### src/rtl/seq_divider32by16_pkg.sv
// Shared types and constants for the sequential restoring divider.
// Default widths match the 32-bit product / 16-bit operand datapath.
package seq_divider32by16_pkg;

  typedef enum logic [1:0] {
    IDLE,
    CALC,
    DONE
  } div_state_e;

  localparam int DIV_WN = 32;
  localparam int DIV_WD = 16;
  localparam int DIV_CW = $clog2(DIV_WN);

  // Quotient reported for a zero divisor
  localparam logic [DIV_WN-1:0] DIV_DBZ_Q = '1;

endpackage

### src/rtl/seq_divider32by16_div_step.sv
// One restoring-division step: shift the next dividend bit into the partial
// remainder, subtract the divisor if it fits, and report the quotient bit.
module div_step #(
  parameter int WIDTH_D = 16
) (
  input  logic [WIDTH_D:0]   r,
  input  logic               bit_in,
  input  logic [WIDTH_D-1:0] divisor,
  output logic [WIDTH_D:0]   r_next,
  output logic               q_bit
);

  // r stays below divisor, so its top bit is always zero; carrying it into the
  // wider trial value keeps the compare exact without special-casing it.
  logic [WIDTH_D+1:0] t_wide;

  assign t_wide = {r, bit_in};
  assign q_bit  = (t_wide >= {2'b00, divisor});
  assign r_next = q_bit ? (WIDTH_D+1)'(t_wide - {2'b00, divisor})
                        : (WIDTH_D+1)'(t_wide);

endmodule

### src/rtl/seq_divider32by16.sv
// Multi-cycle unsigned radix-2 restoring divider with valid/ready handshakes,
// resolving one quotient bit per clock; a zero divisor completes immediately.
module seq_divider32by16
  import seq_divider32by16_pkg::*;
#(
  parameter int WIDTH_N = DIV_WN,
  parameter int WIDTH_D = DIV_WD
) (
  input  logic               clk,
  input  logic               rst_n,
  input  logic               in_valid,
  output logic               in_ready,
  input  logic [WIDTH_N-1:0] dividend,
  input  logic [WIDTH_D-1:0] divisor,
  output logic               out_valid,
  input  logic               out_ready,
  output logic [WIDTH_N-1:0] quotient,
  output logic [WIDTH_D-1:0] remainder,
  output logic               div_by_zero
);

  // Handshake: a transfer happens on a rising edge where valid and ready are
  // both high; ready never depends on valid, and valid holds until taken.
  localparam int CW = $clog2(WIDTH_N);
  localparam logic [WIDTH_N-1:0] DBZ_Q = {WIDTH_N{DIV_DBZ_Q[0]}};

  div_state_e         state, state_next;
  logic [CW-1:0]      cnt;
  logic [WIDTH_N-1:0] q_reg;
  logic [WIDTH_D:0]   r_reg;
  logic [WIDTH_D:0]   r_step;
  logic [WIDTH_D-1:0] d_reg;
  logic               q_bit;
  logic               dbz_reg;
  logic               accept;

  assign in_ready    = (state == IDLE);
  assign out_valid   = (state == DONE);
  assign accept      = in_valid & in_ready;
  assign quotient    = q_reg;
  assign remainder   = r_reg[WIDTH_D-1:0];
  assign div_by_zero = dbz_reg;

  div_step #(.WIDTH_D(WIDTH_D)) u_step (
    .r      (r_reg),
    .bit_in (q_reg[WIDTH_N-1]),
    .divisor(d_reg),
    .r_next (r_step),
    .q_bit  (q_bit)
  );

  always_comb begin
    state_next = state;
    case (state)
      IDLE: if (accept) state_next = (divisor == '0) ? DONE : CALC;
      CALC: if (cnt == '0) state_next = DONE;
      DONE: if (out_ready) state_next = IDLE;
      default: state_next = IDLE;
    endcase
  end

  always_ff @(posedge clk or negedge rst_n) begin
    if (!rst_n) begin
      state   <= IDLE;
      cnt     <= '0;
      q_reg   <= '0;
      r_reg   <= '0;
      d_reg   <= '0;
      dbz_reg <= 1'b0;
    end else begin
      state <= state_next;
      case (state)
        IDLE: begin
          if (accept) begin
            if (divisor == '0) begin
              q_reg   <= DBZ_Q;
              r_reg   <= {1'b0, dividend[WIDTH_D-1:0]};
              dbz_reg <= 1'b1;
            end else begin
              d_reg   <= divisor;
              q_reg   <= dividend;
              r_reg   <= '0;
              cnt     <= CW'(WIDTH_N - 1);
              dbz_reg <= 1'b0;
            end
          end
        end
        CALC: begin
          // Dividend bits leave at the top while quotient bits enter at the bottom
          q_reg <= {q_reg[WIDTH_N-2:0], q_bit};
          r_reg <= r_step;
          cnt   <= cnt - CW'(1);
        end
        default: ;
      endcase
    end
  end

endmodule

### config.mk
export PLATFORM = asap7
export DESIGN_NAME = seq_divider32by16
export DESIGN_NICKNAME = d
export VERILOG_FILES = /design/src/rtl/seq_divider32by16_pkg.sv /design/src/rtl/seq_divider32by16_div_step.sv /design/src/rtl/seq_divider32by16.sv
export SDC_FILE = /design/constraint.sdc
export NUM_CORES = 1
export LEC_CHECK = 0
export BUFFER_PORTS_ARGS = -buffer_cell BUFx2_ASAP7_75t_R
export CAP_MARGIN = 20
export CORE_MARGIN = 0.75
export CORE_UTILIZATION = 58
export CORNER = TC
export DETAILED_ROUTE_END_ITERATION = 10
export PLACE_DENSITY = 0.84
export SLEW_MARGIN = 10
export SYNTH_ARGS = -nofsm -noshare
export SYNTH_HDL_FRONTEND = slang
export SYNTH_HIERARCHICAL = 1
export SYNTH_MINIMUM_KEEP_SIZE = 0
export SYNTH_SLANG_ARGS = --single-unit
### constraint.sdc
# times in ps, capacitances in fF
create_clock -name clk -period 500 [get_ports clk]
set_clock_uncertainty 15 [all_clocks]
set_input_delay 50 -clock clk [delete_from_list [all_inputs] [get_ports clk]]
set_output_delay 50 -clock clk [all_outputs]
set_load 1 [all_outputs]
==> impl_metrics.ini, run 1 <==
[floorplan]
die_y_um = 13.56
core_area_um2 = 143.1
die_area_um2 = 183.8
initial_core_util = 0.5896
die_x_um = 13.56
top_level_ports = 103
num_rows = 44

[detailed_routing]
wl_per_cell_um = 2.147
drt_pass1_iterations = 4
vias = 6643
antenna_left = 0
drc = 0
viasPerCell = 7.871
drt-initial-drc-count = 214
wirelength_um = 1812

[layout]
antenna_cells = 0
mostFrequentLayoutCell = BUFx2
fin_nets = 804
layout.cells.non_filler = 844
largest_reg_flops = 32
final_cell_mix = 103 x BUFx2, 94 x INVx1, 73 x DFFASRHQNx1, 73 x TIEHIx1, 40 x OA21x2
area_growth_pct = 11.86
fin_area_um2 = 94.35
drive_gt1_frac = 0.3995

[worst_setup_path]
startpoint_type = flip-flop
critical_path_class = flip-flop to flip-flop
reg2regPathDepth = 12
crit_fanout = 15
r2r-start = quotient[31]$_DFFE_PN0P_
critPathArrivalTime_ps = 482
worstPathRequired_ps = 529
r2r_end = r_reg[14]$_DFFE_PN0P_
end_kind = flip-flop
r2r_slack_ps = 47

[place]
io_buffers = 102
gp_congestion = 0.6038
dp.cells = 828
dp_hpwl_um = 1346
place_area_um2 = 92.69

[pwr]
ir_drop_mv = 4.816
p_leak_nw = 59.61
powerDensity_nw_per_um2 = 17340

[timing]
fin_tns_setup_ps = 0
rsz0062_at_grt = false
worst_pin_slew_ps = 242.3
final-hold-violation-count = 0
worst_hold_slack_ps = 6.351
setup_violations = 0
relSlewSlack = 0.2429
min_period_over_period = 0.9060
slew_viol_final = 0
max_freq_mhz = 2207
finalCriticalPeriod_ps = 453.0

[clock_tree]
post-cts-setup-buffers = 0
htreeDepth = 3
cts_tree = built
clkTransAtPathRegs_ps = 24
cts_sinks = 73
cts-root-buf = BUFx4
insertion_delay_ps = 63
cts_made_buffers = 9
cts_hold_buf = 0
cts.repair.resized = 0
clockBufferDepth = 2

[global_route]
grt_pass1_vias = 5924
grtUsageTotal = 0.1204
overflow = 0
grt_max_degree = 50
grt_first_pass_wirelength_um = 2823

[job]
drv_cap = 0

[min_path]
hold_path_class = input port to asynchronous set/reset pin

[logic_synthesis]
ys_ff_latch = 73
synth_area_um2 = 84.35
synth_warnings = 33
yosysSeqAreaShare = 0.3281
async_flop_share = 1.000
synth_cell_type_count = 43
synth_cells = 623
syn_avg_cell_area_um2 = 0.1354
synth_ff_type = DFFASRHQNx1

[outcome]
outcome = complete, no violations
==> cell usage after synthesis (3+ instances only) <==
cell type	count	area, µm²
OA211x2	21	2.449
AND2x2	32	2.799
OR3x1	8	0.6998
OA222x2	16	2.799
INVx1	94	4.112
AND3x1	27	2.362
AND4x1	5	0.5103
XNOR2x2	23	3.689
DFFASRHQNx1	73	27.67
AO22x1	27	3.543
BUFx3	6	0.5249
NOR2x1	4	0.3499
AO222x2	7	1.225
NAND2x1	28	2.449
OA31x2	3	0.6561
AO21x1	39	3.412
AO31x2	9	2.100
AO221x1	31	4.520
BUFx6f	10	1.458
AO21x2	9	0.9185
OR2x2	5	0.4374
XNOR2x1	11	1.925
AND2x4	3	0.4374
BUFx2	46	3.353
OA21x2	40	4.082
OAI21x1	7	0.8165
AO32x1	6	0.6998
AOI21x1	3	0.3499
OR5x1	3	0.3499
OR4x1	6	0.6124
MAJx2	5	0.6561
==> worst max-delay path, stage by stage, from the launching register on <==
cell and delay, ps:
DFFASRHQNx1 57, INVx1 23, INVx1 24, AND2x2 27, FAx1 25, MAJx2 37, OA211x2 35, OA21x2 31
AOI211x1 26, INVx3 27, OA31x2 39, XOR2x2 34, OA222x2 31
==> stage by stage <==
step	setup WS, ps	power [mW]	utilization
final	46.99	1.636	0.6595
after global routing	33.06	1.693	0.6595
after CTS	49.76	1.630	0.6595
after detailed placement	52.00	1.518	0.6479
after global placement	61.80	1.501	0.6479
after floorplan	41.14	1.394	-
==> cell type report <==
cell class	count	area (µm²)
clock buffers	12	1.341
clock inverters	4	0.3208
fillers	780	48.71
inverters	95	4.184
multi-input cells	391	46.99
flip-flops and latches	73	27.67
well taps	88	2.566
tie cells	73	3.193
repair buffers	108	8.077
==> worst max-delay path by stage <==
stage	from	to	cells after the start
2_1_floorplan	quotient[31]$_DFFE_PN0P_	r_reg[0]$_DFFE_PN0P_	13
3_3_place_gp	quotient[31]$_DFFE_PN0P_	r_reg[14]$_DFFE_PN0P_	12
3_5_place_dp	quotient[31]$_DFFE_PN0P_	r_reg[14]$_DFFE_PN0P_	12
4_1_cts	quotient[31]$_DFFE_PN0P_	r_reg[14]$_DFFE_PN0P_	12
5_1_grt	quotient[31]$_DFFE_PN0P_	r_reg[14]$_DFFE_PN0P_	12
6_report	quotient[31]$_DFFE_PN0P_	r_reg[14]$_DFFE_PN0P_	12
==> layer usage <==
| metal | wire [µm] | vias up | global-route usage | share of wire |
|---|---|---|---|---|
| M7 | 0 | - | 0 | 0 |
| M6 | 0 | 0 | 0 | 0 |
| M5 | 59 | 2 | 0.03066 | 0.033 |
| M4 | 218 | 79 | 0.02350 | 0.12 |
| M3 | 901 | 555 | 0.2466 | 0.50 |
| M2 | 632 | 3621 | 0.2852 | 0.35 |
| M1 | - | 2386 | - | - |
==> report_power, final <==
| part | switching, mW | total (mW) | internal (mW) | leakage, nW |
|---|---|---|---|---|
| combinational | 0.582 | 1.19 | 0.603 | 44.8 |
| clock | 0.0623 | 0.114 | 0.0512 | 1.98 |
| sequential | 0.0352 | 0.337 | 0.302 | 12.8 |
==> kinds of logic (layout without fill, tap and decap cells) <==
logic type,after synthesis,after routing,synth area share
AO/OA/AOI/OAI,222,222,0.3355
buffers and inverters,158,219,0.1143
AND/OR/NAND/NOR,127,127,0.1411
flip-flops,73,73,0.3281
XOR/XNOR,36,36,0.07035
adder cells (fa/ha/maj),6,6,0.01020
other,1,73,0.0005186
No activity file was read; power rests on OpenSTA's default activity.
==> run 2: changes to the inputs <==
--- a/config.mk
+++ b/config.mk
@@ -5,10 +5,11 @@
 export SDC_FILE = /design/constraint.sdc
 export NUM_CORES = 1
 export LEC_CHECK = 0
-export BUFFER_PORTS_ARGS = -buffer_cell BUFx2_ASAP7_75t_R
+export ABC_AREA = 1
+export BUFFER_PORTS_ARGS = -buffer_cell BUFx4_ASAP7_75t_R
 export CAP_MARGIN = 20
 export CORE_MARGIN = 0.75
-export CORE_UTILIZATION = 58
+export CORE_UTILIZATION = 59
 export CORNER = TC
 export DETAILED_ROUTE_END_ITERATION = 10
 export PLACE_DENSITY = 0.84
==> constraint.sdc (replaced) <==
# times in ps, capacitances in fF
create_clock -name clk -period 520 [get_ports clk]
set_clock_uncertainty 15 [all_clocks]
set_input_delay 52 -clock clk [delete_from_list [all_inputs] [get_ports clk]]
set_output_delay 52 -clock clk [all_outputs]
set_load 1 [all_outputs]
==> run 2 against run 1 <==
Net effect:
- sequential power grew 6.8%
- wire length is 2.9% lower
- worst hold slack worse by 3.8 ps
- final cell count grew 17%
- critical endpoint is now r_reg[12]$_DFFE_PN0P_
==> impl_metrics.ini, run 2 <==
[floorplan]
num_rows = 45
initial_core_util = 0.6050
top_level_ports = 103
die_y_um = 13.91
die_area_um2 = 193.5
core_area_um2 = 150.2
die_x_um = 13.91

[pwr]
powerDensity_nw_per_um2 = 16340
p_leak_nw = 72.25
ir_drop_mv = 4.566

[worst_setup_path]
reg2regPathDepth = 14
critPathMaxStageDelay_ps = 68
end_kind = flip-flop
crit_fanout = 29
worstPathRequired_ps = 568
setup.worst_path.end = r_reg[12]$_DFFE_PN0P_
crit_slowest_cell = NOR2x2
critPathMostFrequentCell = INVx1
r2r-start = quotient[31]$_DFFE_PN0P_
critPathArrivalTime_ps = 510
cp_cell_sequence = INVx1, INVx1, NAND2x1, INVx1, FAx1, INVx1, NOR3x1, OAI21x1, AOI21x1, NOR2x2, NAND2x1, OAI21x1, AO21x1, OA21x2
startpoint_type = flip-flop
critical_path_class = flip-flop to flip-flop
r2r_slack_ps = 57
critical_path.startpoint = quotient[31]$_DFFE_PN0P_
r2r_end = r_reg[12]$_DFFE_PN0P_

[place]
place_area_um2 = 102.3
gp_congestion = 0.5803
io_buffers = 102
dp_hpwl_um = 1374

[logic_synthesis]
synth_top_area_share = 0.3044
ys_ff_latch = 73
synth_warnings = 33
synth_cells = 730
synth_area_um2 = 90.91
syn_avg_cell_area_um2 = 0.1245
synthTopCellsByArea = DFFASRHQNx1 30%, NAND2x1 11%, AOI21x1 8.1%
synth_ff_type = DFFASRHQNx1
async_flop_share = 1.000
synth_common_cells = 128 x INVx1, 110 x NAND2x1, 74 x NOR2x1, 73 x DFFASRHQNx1, 63 x AOI21x1
synth_cell_type_count = 34
yosysSeqAreaShare = 0.3044
yosys.area.top_type = DFFASRHQNx1
yosysMostFrequentCell = INVx1

[outcome]
outcome = complete, no violations

[timing]
worst_pin_slew_ps = 256.0
slew_viol_final = 0
max_freq_mhz = 2161
setup_violations = 0
relSlewSlack = 0.2002
finalCriticalPeriod_ps = 462.7
min_period_over_period = 0.8898
final-hold-violation-count = 0
fin_tns_setup_ps = 0
rsz0062_at_grt = false

[layout]
largest_reg_flops = 32
area_growth_pct = 16.49
fin_nets = 948
fin_area_um2 = 105.9
drive_gt1_frac = 0.3000
antenna_cells = 0
mostFrequentLayoutCell = INVx1
final_cell_mix = 128 x INVx1, 111 x BUFx4, 110 x NAND2x1
utilization = 0.7048

[clock_tree]
cts_sinks = 73
cts_tree = built
post-cts-setup-buffers = 0
cts_made_buffers = 9
clockBufferDepth = 2
cts.repair.resized = 0
cts-root-buf = BUFx4
insertion_delay_ps = 68
htreeDepth = 3
clkTransAtPathRegs_ps = 27
cts_hold_buf = 23

[min_path]
hold_path_class = input port to asynchronous set/reset pin

[detailed_routing]
drt_pass1_iterations = 4
vias = 6432
wl_per_cell_um = 1.778
antenna_left = 0
drt-initial-drc-count = 114
viasPerCell = 6.497
wirelength_um = 1760
drc = 0

[global_route]
grt_pass1_vias = 6177
grt_max_degree = 74
grtUsageTotal = 0.1160
grt_first_pass_wirelength_um = 2887
overflow = 0

[job]
drv_cap = 0
run 2: cell types whose count changed after synthesis, moves of 16 or more:
cell and change:
BUFx2 -22, INVx1 +34, AO221x1 -31, XOR2x2 +25, OAI21x1 +40, AOI22x1 +16, NOR2x1 +70, AO22x1 -27
OA21x2 -22, AO21x1 -18, AND3x1 -16, NAND2x1 +82, AOI21x1 +60, OA222x2 -16
run 2: kinds of logic (layout without fill, tap and decap cells):
family                     Yosys count  count (layout)  share of synthesized area
xor gates and xnor gates            41              41                    0.07233
DFF                                 73              73                     0.3044
AOI/OAI and AO/OA                  184             184                     0.2327
adders and majority gates            2               2                   0.003689
buffers and inverters              179             277                     0.1214
other                                1              73                  0.0004812
and+or+nand+nor                    250             250                     0.2650
run 2: layout make-up:
| type | count | area [µm²] |
|---|---|---|
| Multi-Input combinational cell | 477 | 52.15 |
| Tap cell | 90 | 2.624 |
| Tie cell | 73 | 3.193 |
| Sequential cell | 73 | 27.67 |
| Inverter | 133 | 5.963 |
| Clock inverter | 7 | 0.9623 |
| Fill cell | 828 | 44.35 |
| Clock buffer | 9 | 0.9185 |
| Timing Repair Buffer | 128 | 12.41 |
run 2: metal layers:
metal / share of wire / GRT usage / wire, µm
M2: 0.35 / 0.2476 / 623
M3: 0.53 / 0.2489 / 927
M4: 0.082 / 0.03358 / 145
M5: 0.036 / 0.03407 / 63
M6: 0 / 0 / 0
M7: 0 / 0 / 0
run 2: worst max-delay path: cells and delay by family (launching register included):
| kind | cells | cell delay, ps |
|---|---|---|
| AO/OA/AOI/OAI | 5 | 102 |
| adder cells (fa/ha/maj) | 1 | 51 |
| buffers and inverters | 4 | 82 |
| flip-flops | 1 | 59 |
| AND/OR/NAND/NOR | 4 | 142 |
run 2: power breakdown:
group / leakage, nW / total [mW] / internal, mW / switching, mW
clock: 2.04 / 0.114 / 0.0400 / 0.0738
sequential: 13.2 / 0.360 / 0.295 / 0.0656
combinational: 57.0 / 1.26 / 0.557 / 0.699
total: 72.3 / 1.73 / 0.892 / 0.838
run 2: how the worst min path moves through the flow:
stage,from,cells after the start,endpoint,slack (ps)
3_3_place_gp,cnt[3]$_DFFE_PN0P_,1,cnt[3]$_DFFE_PN0P_,43
5_1_grt,rst_n,2,d_reg[12]$_DFFE_PN0P_,5
4_1_cts,out_ready,5,state[1]$_DFFE_PN0P_,8
2_1_floorplan,rst_n,0,cnt[0]$_DFFE_PN0P_,16
3_5_place_dp,quotient[23]$_DFFE_PN0P_,1,quotient[23]$_DFFE_PN0P_,43
6_report,rst_n,2,d_reg[12]$_DFFE_PN0P_,3
run 2: through the flow:
stage	hold WS [ps]	instances	power, mW	worst slack (ps)
floorplan	15.84	802	1.463	126.5
global placement	42.58	951	1.592	75.64
detailed placement	43.01	951	1.616	63.51
CTS	7.721	990	1.730	62.27
global route	5.488	990	1.799	41.73
finish	2.572	990	1.730	57.33
